[src/rtl/key_event_queue.sv]
// Debounces the keypad level bus into one 4-bit event per press, queued in a small FIFO for the vending FSM.
// Latency: STABLE_CYCLES+2 clocks from key_value change to evt_valid (empty FIFO); head is registered.
// Backpressure: evt_ready low holds the head; a push into a full FIFO without a pop is dropped and sets sticky ovf.
// Optional: KEY_EVT_MULTI_ERR_EN turns stable multi-hot presses into a multi_err pulse instead of an event.
module key_event_queue #(
    parameter int STABLE_CYCLES = 4,
    parameter int FIFO_DEPTH    = 4,
    parameter int CNT_W         = 3
) (
    input  logic             clk,
    input  logic             reset,
    input  logic [9:0]       key_value,
    output logic             evt_valid,
    output logic [3:0]       evt_code,
    input  logic             evt_ready,
    output logic [CNT_W-1:0] evt_count,
    output logic             ovf,
    input  logic             ovf_clr,
    output logic             multi_err
);

    localparam int AW = $clog2(FIFO_DEPTH);
    localparam int SW = $clog2(STABLE_CYCLES + 1);
    localparam logic [SW-1:0]    STAB_ONE  = SW'(1);
    localparam logic [SW-1:0]    STAB_LAST = SW'(STABLE_CYCLES - 1);
    localparam logic [CNT_W-1:0] DEPTH_C   = CNT_W'(FIFO_DEPTH);

    typedef enum logic [1:0] {S_IDLE, S_DEBOUNCE, S_HELD, S_RELEASE} state_t;

    state_t           state_q, state_d;
    logic [9:0]       key_q, key_p_q;
    logic [SW-1:0]    stab_q, stab_d;
    logic             push_q, push_d;
    logic [3:0]       push_code_q, push_code_d;
    logic [3:0]       low_idx;
    logic             same_key;
    logic [AW-1:0]    wr_ptr_q, wr_ptr_d, rd_ptr_q, rd_ptr_d;
    logic [CNT_W-1:0] count_q, count_d;
    logic             ovf_q, ovf_d;
    logic [3:0]       mem_q [FIFO_DEPTH];
    logic             full, pop, push_ok;

`ifdef KEY_EVT_MULTI_ERR_EN
    logic merr_q, merr_d;
    logic multi_hot;
    assign multi_hot = (key_q & (key_q - 10'd1)) != 10'd0;
    assign multi_err = merr_q;
`else
    assign multi_err = 1'b0;
`endif

    // Descending scan so the lowest set bit wins on multi-hot values.
    always_comb begin
        low_idx = 4'd0;
        for (int i = 9; i >= 0; i--) begin
            if (key_q[i]) low_idx = 4'(i);
        end
    end

    assign same_key = (key_q == key_p_q);

    always_comb begin
        state_d     = state_q;
        stab_d      = stab_q;
        push_d      = 1'b0;
        push_code_d = push_code_q;
`ifdef KEY_EVT_MULTI_ERR_EN
        merr_d      = 1'b0;
`endif
        case (state_q)
            S_IDLE: begin
                if (key_q != 10'd0) begin
                    state_d = S_DEBOUNCE;
                    stab_d  = STAB_ONE;
                end
            end
            S_DEBOUNCE: begin
                if (key_q == 10'd0) begin
                    state_d = S_IDLE;
                    stab_d  = '0;
                end else if (!same_key) begin
                    stab_d = STAB_ONE;
                end else if (stab_q == STAB_LAST) begin
                    state_d = S_HELD;
                    stab_d  = '0;
`ifdef KEY_EVT_MULTI_ERR_EN
                    if (multi_hot) begin
                        merr_d = 1'b1;
                    end else begin
                        push_d      = 1'b1;
                        push_code_d = low_idx;
                    end
`else
                    push_d      = 1'b1;
                    push_code_d = low_idx;
`endif
                end else begin
                    stab_d = stab_q + 1'b1;
                end
            end
            S_HELD: begin
                // Any nonzero value, even another key, is ignored until a full release.
                if (key_q == 10'd0) begin
                    state_d = S_RELEASE;
                    stab_d  = STAB_ONE;
                end
            end
            S_RELEASE: begin
                if (key_q != 10'd0) begin
                    state_d = S_HELD;
                    stab_d  = '0;
                end else if (stab_q == STAB_LAST) begin
                    state_d = S_IDLE;
                    stab_d  = '0;
                end else begin
                    stab_d = stab_q + 1'b1;
                end
            end
            default: begin
                state_d = S_IDLE;
                stab_d  = '0;
            end
        endcase
    end

    assign full      = (count_q == DEPTH_C);
    assign evt_valid = (count_q != '0);
    assign evt_code  = evt_valid ? mem_q[rd_ptr_q] : 4'd0;
    assign evt_count = count_q;
    assign ovf       = ovf_q;
    assign pop       = evt_valid && evt_ready;
    // A pop on the same edge frees the slot, so a full FIFO still accepts.
    assign push_ok   = push_q && (!full || pop);

    always_comb begin
        wr_ptr_d = push_ok ? wr_ptr_q + 1'b1 : wr_ptr_q;
        rd_ptr_d = pop ? rd_ptr_q + 1'b1 : rd_ptr_q;
        count_d  = count_q;
        if (push_ok && !pop) begin
            count_d = count_q + 1'b1;
        end else if (pop && !push_ok) begin
            count_d = count_q - 1'b1;
        end
        ovf_d = ovf_q;
        if (ovf_clr) ovf_d = 1'b0;
        if (push_q && full && !pop) ovf_d = 1'b1;
    end

    always_ff @(posedge clk or negedge reset) begin
        if (!reset) begin
            state_q     <= S_IDLE;
            key_q       <= '0;
            key_p_q     <= '0;
            stab_q      <= '0;
            push_q      <= 1'b0;
            push_code_q <= '0;
            wr_ptr_q    <= '0;
            rd_ptr_q    <= '0;
            count_q     <= '0;
            ovf_q       <= 1'b0;
        end else begin
            state_q     <= state_d;
            key_q       <= key_value;
            key_p_q     <= key_q;
            stab_q      <= stab_d;
            push_q      <= push_d;
            push_code_q <= push_code_d;
            wr_ptr_q    <= wr_ptr_d;
            rd_ptr_q    <= rd_ptr_d;
            count_q     <= count_d;
            ovf_q       <= ovf_d;
        end
    end

`ifdef KEY_EVT_MULTI_ERR_EN
    always_ff @(posedge clk or negedge reset) begin
        if (!reset) begin
            merr_q <= 1'b0;
        end else begin
            merr_q <= merr_d;
        end
    end
`endif

    always_ff @(posedge clk) begin
        if (push_ok) mem_q[wr_ptr_q] <= push_code_q;
    end

endmodule
[config.mk]
export PLATFORM = asap7
export DESIGN_NAME = key_event_queue
export DESIGN_NICKNAME = d
export VERILOG_FILES = /design/src/rtl/key_event_queue.sv
export SDC_FILE = /design/constraint.sdc
export NUM_CORES = 1
export LEC_CHECK = 0
export BUFFER_PORTS_ARGS = -buffer_cell BUFx2_ASAP7_75t_R
export CORE_ASPECT_RATIO = 0.6
export CORE_UTILIZATION = 40
export CORNER = BC
export CTS_BUF_LIST = BUFx16f_ASAP7_75t_R
export DETAILED_ROUTE_END_ITERATION = 6
export SETUP_SLACK_MARGIN = 5.0
export SLEW_MARGIN = 20
export SYNTH_ARGS = -nofsm -noshare
export SYNTH_HDL_FRONTEND = slang
export SYNTH_SLANG_ARGS = --single-unit
[constraint.sdc]
# times in ps, capacitances in fF
create_clock -name clk -period 290 [get_ports clk]
set_input_delay 29 -clock clk [delete_from_list [all_inputs] [get_ports clk]]
set_output_delay 29 -clock clk [all_outputs]
set_load 2 [all_outputs]
## After elaboration in Yosys (flattened, before gate mapping)

Memory sizes are Yosys's and may differ from the RTL's.
Index checks and enable logic that the tools add are counted.

| cells by class | value |
|---|---|
| $add $sub $neg | 5 |
| eq/ne operators | 11 |
| mux-type cells | 36 |
| bitwise logic cells | 1 |
| reductions and logical operators | 19 |

Operators with widths:

| operator | number |
|---|---|
| $mux W4 | 11 |
| $mux W3 | 8 |
| $mux W2 | 7 |
| $pmux W3 S4 | 1 |
| $eq A10 B10 Y1 | 1 |
| $logic_not A10 Y1 | 1 |
| $reduce_bool A10 Y1 | 1 |
| $ne A3 B3 Y1 const B | 3 |
| $mux W1 | 8 |
| $pmux W2 S4 | 1 |
| $add A3 B1 Y3 const B | 2 |
| $logic_and A1 B1 Y1 | 6 |
| $reduce_and A5 Y1 | 1 |
| $add A2 B1 Y2 const B | 2 |
| $eq A2 B2 Y1 const B | 2 |
| $ne A2 B2 Y1 const B | 2 |
| $reduce_and A4 Y1 | 1 |
| $reduce_bool A2 Y1 | 2 |
| $eq A3 B2 Y1 const B | 1 |
| $eq A3 B3 Y1 const B | 1 |
| $logic_not A1 Y1 | 3 |
| $reduce_bool A3 Y1 | 1 |
| $sub A3 B1 Y3 const B | 1 |
| $eq A2 B1 Y1 const B | 1 |
| 4 further kinds | 4 |

| word-level totals | value |
|---|---|
| bits in registers | 38 |
| memory bits (writable) | 16 |
| input port bits | 14 |
| output and inout port bits | 10 |
| word-level logic and storage cells | 83 |
| memories | 1 |

Memory list:

| name | depth | bits a word | read ports | clocked after Yosys merged registers in | wr ports | line | source |
|---|---|---|---|---|---|---|---|
| mem_q | 4 | 4 | 1 | 0 | 1 | 40 | `logic [3:0] mem_q [FIFO_DEPTH];` |

## Longest topological paths before layout

Gate-level depths: netlist (run 1).

| logic depth | value |
|---|---|
| depth in word-level cells | 10 |
| mapped depth | 10 |
| depth with buffers taken out | 9 |

## Worst setup path before layout (run 1)

OpenSTA, ideal clock, no wires.

| path | value |
|---|---|
| path type | flip-flop to flip-flop |
| from | reg count_q[0], in the netlist evt_count[0] |
| to | reg count_q[1], in the netlist evt_count[1] |
| library setup time | 15.4 ps |
| data arrival time | 204.4 ps |
| required time | 274.6 ps |
| slack | 70.2 ps |
| cell stages (with the launch flop) | 7 |
| buffers on the path | 0 |
| period minus slack after synthesis | 219.8 ps |
| cell sequence | DFFASRHQNx1 > AND2x2 > NAND2x1 > AO21x1 > FAx1 > AO221x1 > AOI22x1 |

| on the way | value |
|---|---|
| longest elaborated chain between the ends | 7 |
| elaborated cells on any way between the ends | 15 |
| classes of those cells | add/sub (2); eq/ne (1); mux (2); reduce/logical (10) |

Ends and longest elaborated chain:

| what | line | source |
|---|---|---|
| start, declared | 38 | `logic [CNT_W-1:0] count_q, count_d;` |
| start signal, assigned | 170 | `count_q <= count_d;` |
| $reduce_bool A3 Y1 (*) | 127 | `assign evt_valid = (count_q != '0);` |
| via evt_valid | 13 | `output logic evt_valid,` |
| $logic_and A1 B1 Y1 (*) | 131 | `assign pop = evt_valid && evt_ready;` |
| $logic_or A1 B1 Y1 | 133 | `assign push_ok = push_q && (!full \|\| pop);` |
| $logic_and A1 B1 Y1 | 133 |  |
| $logic_not A1 Y1 | 141 | `end else if (pop && !push_ok) begin` |
| $logic_and A1 B1 Y1 | 141 |  |
| $reduce_bool A2 Y1 (no source line) | -- |  |

The timed path passes the listed nets; every way through them passes the cells marked *. The select of a mux whose other input is x is not followed.
A chain may end at the register's enable or synchronous reset.

## Final worst setup path (run 1)

| path | value |
|---|---|
| from | reg count_q[1], in the netlist evt_count[1] |
| to | reg count_q[2], in the netlist evt_count[2] |

| on the way | value |
|---|---|
| longest elaborated chain between the ends | 7 |
| elaborated cells on any way between the ends | 15 |
| classes of those cells | add/sub (2); eq/ne (1); mux (2); reduce/logical (10) |

Ends and longest elaborated chain:

| what |
|---|
| parallel branches: the longest is 7 deep, another holds $sub A3 B1 Y3 |

Parallel ways; which one is timed is not known. The select of a mux whose other input is x is not followed.

==> metrics.csv, run 1 <==
metric,value,unit
outcome,finished clean,
CTS tree,built,
Post-DP HPWL,489,microns
Initial DRC Count,42,
Hold Path Class,input port to flip-flop,
Post-CTS Setup Bufs,0,
CP Max Fanout,6,
leakage,0.0253,uW
Main synth FF type,DFFASRHQNx1,
Via Count,2491,
Pwr Total,816,uW
die area,143,sq um
Skew-Pair Late Insertion Delay,33,ps
YS warnings,1,
Total GRT Usage,6.15,%
async set-reset flop share out of synthesis,70.4,%
WHS Endpoint,key_q[5]$_DFF_PN0_,
Die Width,14.8,microns
share of layout cells above drive strength 1,34.6,%
port bufs,22,
"Clk pin slew, worst setup/hold paths",12,ps
Max-cap violations,0,
worst r2r path cells,9,
cell accounting for the most synthesized area,DFFASRHQNx1,
hold depth,2,
total gr overflow,0,
critical path class,flip-flop to flip-flop,
Clock Sinks,54,
Logic pwr share,28.1,%
fin crit period,238,ps
Starting Density,40.8,%
r2r endpoint,evt_count[2]$_DFFE_PN0P_,
xor and xnor area share after synthesis,6.52,%
GP Congestion,0.584,
Die Y,9.68,microns
fraction of the mapped netlist area in adder cells,0.519,%
antenna cells,0,
arrival time worst endpoint,259,ps
num rows,28,
number of global-route vias before repair,2270,
"Distinct cells, synth",40,
CP endpoint kind,flip-flop,
post-synthesis sequential area ratio,48.5,%
Pint,548,uW
period utilization,82.2,%
largest net degree at the start of global routing,39,
largest family of logic cells by synthesized area,compound AO/OA/AOI/OAI gates,
Synth Instances,264,
Layout area overhead,17.2,%
max incr delay on CP,58,ps
first-pass GRT wire length,1070,microns
Root Buffer,BUFx16f,
hold_buf cts,10,
"most used cell, CP",AO21x1,
CP max-delay cell,DFFASRHQNx1,
Clock Skews,3.07,ps
P per Cell Area,17700,mW/mm^2
Levels on crit path,9,
Worst Hold Launch,key_value[5],
CTS max path bufs,2,
Net Sw Frac,32.8,%
Worst EP required,310,ps
DR vias/cell,6.42,
post-synth top area share,36.6,%
routed len/inst,1.66,microns
"Core Util, Final",47.9,%
top post-synthesis cells by count,"41 x INVx1, 38 x DFFASRHQNx1, 33 x NAND2x1",
drt pass-1 iters,2,
DRT Wirelength,645,microns
Max Fclk,4.20,GHz
Fillers,476,
multi-input logic area,17.5,sq um
Max VDD drop,4.43,mV
Finished Cell Area,46.1,sq um
final hold vios,0,
Worst Setup Start Kind,flip-flop,
Routed Antenna Nets,0,
CTS buffer count,5,
worst rel slew slack,58.0,%
Ports,24,
Reg2Reg Launch Point,evt_count[1]$_DFFE_PN0P_,
synthesized area per cell,0.149,sq um
Seq pwr share,36.7,%
CP top delay family,compound AO/OA/AOI/OAI gates,
Clk pwr share,35.1,%
setup TNS,0,ps
# resized after CTS,0,
DRC,0,
FF+latch area,19.1,sq um
Seq cells post-synth,54,
Worst R2R Setup Slack,52,ps
"Setup violations, final",0,
Compound-Gate Fraction of Synth Area,19.2,%
H-tree levels,2,
RSZ-0062 raised after global routing,no,
synth top area cells,"DFFASRHQNx1 37%, DFFHQNx1 12%, NAND2x1 7.3%",
cells along the critical path,AND2x2 -> AO21x1 -> AO21x1 -> FAx1 -> INVx1 -> AND3x1 -> OA33x2 -> INVx1 -> AO21x1,
CORE AREA,96.3,sq um
dpl cell area,43.3,sq um
Post-Syn Area,39.3,sq um
Least-Margin Pin Slew,135,ps
Simple-Gate Fraction of Synth Area,18.2,%
Final Max Slew Viols,0,
Final #Nets,346,
most frequent cell after synthesis,INVx1,
Sw Pwr,268,uW
CP bufs+invs,2,
-- placed cells by master, fill, tap and decap left out, types with 3 or more instances in the layout --
master	Yosys	routed
INVx1	41	41
DFFASRHQNx1	38	38
TIEHIx1	1	38
NAND2x1	33	33
BUFx2	4	32
OA21x2	26	26
DFFHQNx1	16	16
XNOR2x2	14	14
OA211x2	12	12
AO21x1	12	12
AND2x2	9	9
AND3x1	7	7
NOR2x1	6	6
AND4x1	5	5
BUFx16f	0	5
AOI22x1	4	4
AND4x2	3	3
AO221x1	3	3
-- layout make-up --
class / instances / area share [%]
Clock buffer: 5 / 3.48
Clock inverter: 3 / 1.14
Tap cell: 56 / 3.54
Timing Repair Buffer: 32 / 5.06
Sequential cell: 54 / 41.4
Inverter: 41 / 3.89
Multi-Input combinational cell: 158 / 37.8
Tie cell: 39 / 3.70
-- metal layers --
metal / global-route usage (%) / wire (microns) / up-vias / part of all wire [%]
M3: 10.2 / 261 / 114 / 40
M6: 0 / 0 / 0 / 0
M4: 2.67 / 54 / 17 / 8.4
M7: 0 / 0 / - / 0
M1: - / - / 971 / -
M5: 1.96 / 17 / 0 / 2.6
M2: 15.5 / 311 / 1389 / 48
-- cell families (layout without fill, tap and decap cells) --
family                     count (synthesis)  after routing
and+or+nand+nor                           74             74
AOI/OAI and AO/OA                         67             67
DFF                                       54             54
buffers and inverters                     50             81
xor gates and xnor gates                  16             16
other                                      2             39
adders and majority gates                  1              1
-- power by group through the flow --
stage,Sequential [uW],Clock [uW],Combinational (uW)
6_report,300,287,230
5_1_grt,302,297,242
4_1_cts,300,289,231
3_5_place_dp,305,0,227
3_3_place_gp,304,0,226
2_1_floorplan,283,0,207
-- sequential cells by signal, indices dropped and copies added, names as in the netlist --
register,cells
mem_q,16
key_p_q,10
key_q,10
push_code_q,4
evt_count,3
stab_q,3
rd_ptr_q,2
state_q,2
wr_ptr_q,2
ovf,1
push_q,1
-- how the worst max path moves through the flow --
| stage | endpoint | start | slack, ps |
|---|---|---|---|
| after detailed placement | evt_count[2]$_DFFE_PN0P_ | evt_count[1]$_DFFE_PN0P_ | 56 |
| final | evt_count[2]$_DFFE_PN0P_ | evt_count[1]$_DFFE_PN0P_ | 52 |
| after floorplan | evt_count[1]$_DFFE_PN0P_ | evt_count[0]$_DFFE_PN0P_ | 70 |
| after global placement | evt_count[2]$_DFFE_PN0P_ | evt_count[1]$_DFFE_PN0P_ | 60 |
| after global routing | evt_count[2]$_DFFE_PN0P_ | evt_count[1]$_DFFE_PN0P_ | 45 |
| after CTS | evt_count[2]$_DFFE_PN0P_ | evt_count[1]$_DFFE_PN0P_ | 55 |
-- through the flow --
step / setup WS, ps / std cells / hold WS (ps)
after floorplan: 70.2 / 301 / 12.1
after global placement: 60.1 / 370 / 30.1
after detailed placement: 56.4 / 370 / 30.1
after CTS: 55.4 / 388 / 3.97
after global routing: 44.6 / 388 / 4.01
final: 51.7 / 388 / 5.28
No activity file was read; power rests on OpenSTA's default activity.
==> inputs of run 2 (changes only) <==
==> constraint.sdc (replaced) <==
# times in ps, capacitances in fF
create_clock -name clk -period 200 [get_ports clk]
set_input_delay 20 -clock clk [delete_from_list [all_inputs] [get_ports clk]]
set_output_delay 20 -clock clk [all_outputs]
set_load 2 [all_outputs]
==> run 2 against run 1 <==
The flow now finishes with violations (setup timing). Critical path type unchanged. Highest routed layer unchanged. Sequential cell count unchanged. Setup slack got worse by 59 ps. Hold slack got worse by 2.3 ps. Final cell count grew 7.7%. Utilization grew 2.3 points. Sequential power rose by 33%. Critical endpoint unchanged.
==> metrics.csv, run 2 (same netlist as run 1, synthesis figures left out) <==
metric,value,unit,change
Skew-Pair Late Insertion Delay,33,ps,about the same
GP Congestion,0.530,,-9.2%
Post-Place Cells,386,,+4.3%
largest net degree at the start of global routing,39,,unchanged
CTS max path bufs,2,,unchanged
P per Cell Area,25300,mW/mm^2,+43%
worst rel slew slack,58.5,%,+0.52 points
fin crit period,207,ps,-31.2 ps
final hold vios,0,,unchanged
Die Width,14.8,microns,unchanged
"commonest non-fill, non-tap cell in the layout",BUFx2,,
CORE AREA,96.3,sq um,unchanged
Non-Filler Instances,418,,+7.7%
routed len/inst,1.65,microns,-0.84%
Starting Density,40.8,%,unchanged
violated checks,setup timing,,
CTS tree,built,,
Pwr Total,1220,uW,+50%
arrival time worst endpoint,226,ps,-32 ps
"Clk pin slew, worst setup/hold paths",10,ps,-3 ps
DRC,0,,unchanged
most flop-heavy register,mem_q,,
DRT Wirelength,689,microns,+6.8%
DR vias/cell,6.27,,-2.3%
most frequent cells in the layout,"42 x BUFx2, 41 x INVx1, 38 x DFFASRHQNx1, 38 x TIEHIx1, 33 x NAND2x1",,
number of flip-flops under the largest register name,16,,unchanged
Final Max Slew Viols,0,,unchanged
Largest regs,"mem_q x16, key_p_q x10, key_q x10",,
drt pass-1 iters,4,,+2
leakage,0.0275,uW,+8.6%
first-pass GRT wire length,1120,microns,+4.0%
Max-cap violations,0,,unchanged
"Setup violations, final",2,,+2
critical path class,flip-flop to flip-flop,,
Die Y,9.68,microns,unchanged
Clock Sinks,54,,unchanged
Via Count,2621,,+5.2%
Max VDD drop,6.51,mV,+47%
CTS buffer count,5,,unchanged
Clock Skews,3.10,ps,+0.0359 ps
CP Max Fanout,4,,-2
Post-DP HPWL,508,microns,+3.9%
Root Buffer,BUFx16f,,
num rows,28,,unchanged
Least-Margin Pin Slew,133,ps,-1.66 ps
outcome,finished with violations,,
Ports,24,,unchanged
Layout area overhead,22.8,%,
antenna cells,0,,unchanged
Hold Path Class,input port to flip-flop,,
total gr overflow,0,,unchanged
Worst EP required,219,ps,-91 ps
Final #Nets,376,,+8.7%
RSZ-0062 raised after global routing,yes,,
final setup margin,-7.08,ps,-58.8 ps
Routed Antenna Nets,0,,unchanged
Max Fclk,4.83,GHz,+15%
H-tree levels,2,,unchanged
Initial DRC Count,55,,+31%
share of layout cells above drive strength 1,40.1,%,+5.4 points
period utilization,104,%,+21 points
"Core Util, Final",50.1,%,+2.3 points
Total GRT Usage,6.33,%,+0.18 points
port bufs,22,,unchanged
number of global-route vias before repair,2316,,+2.0%
Worst Setup Start Kind,flip-flop,,
die area,143,sq um,unchanged
CP endpoint kind,flip-flop,,
pre-CTS setup slack,-4.64,ps,-61.0 ps
## run 2: cell count changes in the layout (fill, tap and decap cells not counted), sizes merged
cell	change
CKINVDC	-1
INV	+1
BUF	+30
## run 2: what timing repair did
item / CTS / global route
resized for setup: 0 / 2
setup endpoints to repair: 2 / 3
pin swaps: 1 / 4
hold buffers: 20 / 0
setup buffers: 0 / 4
endpoints found under the hold margin: 10 / 0
## run 2: through the flow
step / TNS (ps) / instance area, sq um / hold slack (ps)
floorplan: -37.9 / 41.0 / 3.10
global placement: -0.979 / 44.7 / 21.1
detailed placement: -4.64 / 44.7 / 21.1
CTS: -6.23 / 47.9 / 1.43
global route: -19.5 / 48.3 / 3.26
finish: -7.57 / 48.3 / 3.03
## run 2: cell type report
class / count / area (sq um)
multi-input cells: 158 / 17.5
tie cells: 39 / 1.71
well taps: 56 / 1.63
clock inverters: 3 / 0.160
repair buffers: 62 / 4.81
clock buffers: 5 / 1.60
inverters: 41 / 1.81
flip-flops and latches: 54 / 19.1
fillers: 511 / 48.0
## run 2: where the power goes
part | switching [uW] | total (uW) | internal [uW] | leakage [uW]
clock network | 151 | 384 | 232 | 0.00171
registers | 23.9 | 399 | 376 | 0.00699
logic | 208 | 437 | 229 | 0.0188
## run 2: routing by layer
layer / part of all wire [%] / track usage [%] / wire [microns] / up-vias
M4: 7.0 / 2.41 / 48 / 17
M1: - / - / - / 1031
M6: 0 / 0 / 0 / 0
M5: 2.5 / 1.63 / 17 / 0
M7: 0 / 0 / 0 / -
M3: 39 / 9.81 / 267 / 98
M2: 52 / 17.4 / 356 / 1475
## run 2: path summary, 6_finish.rpt
path	start	end	slack [ps]	cells after the start
hold / removal	ovf_clr	ovf$_DFFE_PN0P_	3	3
setup / recovery	evt_count[0]$_DFFE_PN0P_	evt_count[2]$_DFFE_PN0P_	-7	9
min in group asynchronous	reset	key_q[4]$_DFF_PN0_	5	1
hold reg to reg	key_q[8]$_DFF_PN0_	key_p_q[8]$_DFF_PN0_	45	1
max in group asynchronous	reset	state_q[0]$_DFFE_PN0P_	163	1
setup reg to reg	evt_count[0]$_DFFE_PN0P_	evt_count[2]$_DFFE_PN0P_	-7	9
## run 2: critical path, stage by stage (launching register included)
cell and delay, ps:
DFFASRHQNx1 44, AND2x4 20, AO21x1 17, AO21x1 20, FAx1 24, INVx1 9
AND3x1 16, OA33x2 26, INVx2 6, AO21x1 10
==> inputs of run 3 (changes only) <==
==> constraint.sdc (replaced) <==
# times in ps, capacitances in fF
create_clock -name clk -period 215 [get_ports clk]
set_input_delay 21.5 -clock clk [delete_from_list [all_inputs] [get_ports clk]]
set_output_delay 21.5 -clock clk [all_outputs]
set_load 2 [all_outputs]
==> run 3 against run 2 <==
The run now ends clean. Cell area shrank 1.4%. Critical endpoint unchanged. Sequential power is 6.8% lower. Highest routed layer unchanged. Total power decreased by 6.7%. Non-clock buffer count is 9 lower. Sequential cell count stayed put. Setup slack better by 13 ps. Combinational power decreased by 11%. Sequential share of layout area is 0.56 points higher. Utilization decreased by 0.70 points. Clock power shrank 2%. Wire length fell by 0.87%. Clock skew up 0.76 ps.
==> metrics.csv, run 3 (same netlist as run 1, synthesis figures left out) <==
metric,value,unit,change
CP Max Fanout,4,,unchanged
Clock Sinks,54,,unchanged
port bufs,22,,unchanged
DRC,0,,unchanged
DR vias/cell,6.49,,+3.6%
GP Congestion,0.548,,+3.3%
period utilization,97.3,%,-6.2 points
Max VDD drop,6.90,mV,+6.1%
die area,143,sq um,unchanged
DRT Wirelength,683,microns,-0.87%
antenna cells,0,,unchanged
Die Y,9.68,microns,unchanged
Starting Density,40.8,%,unchanged
Crit. Startpoint,evt_count[1]$_DFFE_PN0P_,,
fin crit period,209,ps,+2.15 ps
Final #Nets,367,,-2.4%
Via Count,2656,,+1.3%
Hold Path Class,input port to flip-flop,,
Worst EP required,235,ps,+16 ps
"commonest non-fill, non-tap cell in the layout",BUFx2,,
M2 wire length,348,microns,-2.2%
H-tree levels,2,,unchanged
Total GRT Usage,6.20,%,-0.13 points
drt pass-1 iters,2,,-2
num rows,28,,unchanged
Pwr Total,1140,uW,-6.7%
M2 Resource Use GR,17.1,%,-0.26 points
wire length on M3,270,microns,+1.1%
Routed Antenna Nets,0,,unchanged
most flop-heavy register,mem_q,,
Initial DRC Count,30,,-45%
DR WL M4,48,microns,unchanged
Final Max Slew Viols,0,,unchanged
number of flip-flops under the largest register name,16,,unchanged
CTS tree,built,,
Skew-Pair Late Insertion Delay,35,ps,+2 ps
critical path class,flip-flop to flip-flop,,
Largest regs,"mem_q x16, key_p_q x10, key_q x10",,
total gr overflow,0,,unchanged
first-pass GRT wire length,1100,microns,-1.7%
Max-cap violations,0,,unchanged
Max Fclk,4.78,GHz,-1.0%
Non-Filler Instances,409,,-2.2%
M3 global-route usage,9.70,%,-0.11 points
Worst Hold Launch,ovf_clr,,
Root Buffer,BUFx16f,,
Least-Margin Pin Slew,128,ps,-4.42 ps
outcome,finished clean,,
P per Cell Area,23900,mW/mm^2,-5.4%
GR peak layer,M2,,
share of layout cells above drive strength 1,38.8,%,-1.2 points
CTS buffer count,5,,unchanged
CORE AREA,96.3,sq um,unchanged
Post-DP HPWL,501,microns,-1.3%
"Clk pin slew, worst setup/hold paths",10,ps,about the same
arrival time worst endpoint,230,ps,+4 ps
number of global-route vias before repair,2295,,-0.91%
"Setup violations, final",0,,-2
worst rel slew slack,59.9,%,+1.4 points
Ports,24,,unchanged
final hold vios,0,,unchanged
CTS max path bufs,2,,unchanged
Reg2Reg Launch Point,evt_count[1]$_DFFE_PN0P_,,
Post-Place Cells,379,,-1.8%
RSZ-0062 raised after global routing,yes,,
Layout area overhead,21.1,%,
Die Width,14.8,microns,unchanged
grt M4 use,2.25,%,-0.17 points
Clock Skews,3.86,ps,+0.757 ps
largest net degree at the start of global routing,39,,unchanged
Worst Setup Start Kind,flip-flop,,
CP endpoint kind,flip-flop,,
leakage,0.0269,uW,-2.0%
most frequent cells in the layout,"42 x BUFx2, 40 x INVx1, 38 x DFFASRHQNx1, 38 x TIEHIx1, 33 x NAND2x1",,
routed len/inst,1.67,microns,+1.3%
## run 3: changes by cell type in the layout (fill, tap and decap cells not counted)
cell	change
BUFx3	-9
INVx2	-2
INVx5	+2
INVx1	-1
INVx3	+1
## run 3: final timing paths
| path | end | slack (ps) | depth (start not counted) |
|---|---|---|---|
| worst max-delay path | evt_count[2]$_DFFE_PN0P_ | 6 | 9 |
| worst min-delay path | ovf$_DFFE_PN0P_ | 3 | 3 |
| worst max register to register | evt_count[2]$_DFFE_PN0P_ | 6 | 9 |
| worst min register to register | mem_q[1][2]$_DFFE_PP_ | 46 | 2 |
| max in group asynchronous | state_q[0]$_DFFE_PN0P_ | 178 | 1 |
| min in group asynchronous | key_q[6]$_DFF_PN0_ | 7 | 1 |
## run 3: stage by stage
| step | TNS [ps] | cell area (sq um) | hold slack [ps] | setup WS [ps] | utilization, % |
|---|---|---|---|---|---|
| global route | 0 | 47.6 | 2.12 | 0.642 | 49.4 |
| detailed placement | 0 | 44.0 | 22.6 | 7.47 | 45.7 |
| floorplan | -7.85 | 41.0 | 4.60 | -4.33 | - |
| CTS | 0 | 47.4 | 2.53 | 5.84 | 49.2 |
| global placement | 0 | 44.0 | 22.6 | 12.7 | 45.7 |
| finish | 0 | 47.6 | 3.38 | 5.77 | 49.4 |
## run 3: final cells by class
cell class	count	area, sq um
tie	39	1.71
tap	56	1.63
timing repair buffer	53	4.02
fill	490	48.7
clock buffer	5	1.60
sequential	54	19.1
multi-input combinational	158	17.5
inverter	41	1.81
clock inverter	3	0.277
## run 3: report_power, final
| group | switching (uW) | leakage (uW) | internal (uW) |
|---|---|---|---|
| sequential | 23.1 | 0.00699 | 349 |
| combinational | 189 | 0.0181 | 199 |
| clock | 156 | 0.00184 | 222 |
| total | 369 | 0.0269 | 770 |
## run 3: routing by layer
| metal | vias to the layer above | part of all wire, % |
|---|---|---|
| M7 | - | 0 |
| M6 | 0 | 0 |
| M5 | 0 | 2.3 |
| M4 | 18 | 7.0 |
| M3 | 104 | 40 |
| M2 | 1521 | 51 |
| M1 | 1013 | - |
## run 3: critical path, cell delays in order (launching register included)
cell	delay, ps
DFFASRHQNx1	45
AND2x4	19
AO21x1	18
AO21x1	21
FAx1	24
INVx1	9
AND3x1	16
OA33x2	26
INVx2	6
AO21x1	10
## run 3: timing repair
item,CTS,global route
endpoints found under the setup margin,0,2
endpoints found under the hold margin,10,0
setup buffers,0,2
gates resized for setup,0,2
hold buffers,20,0
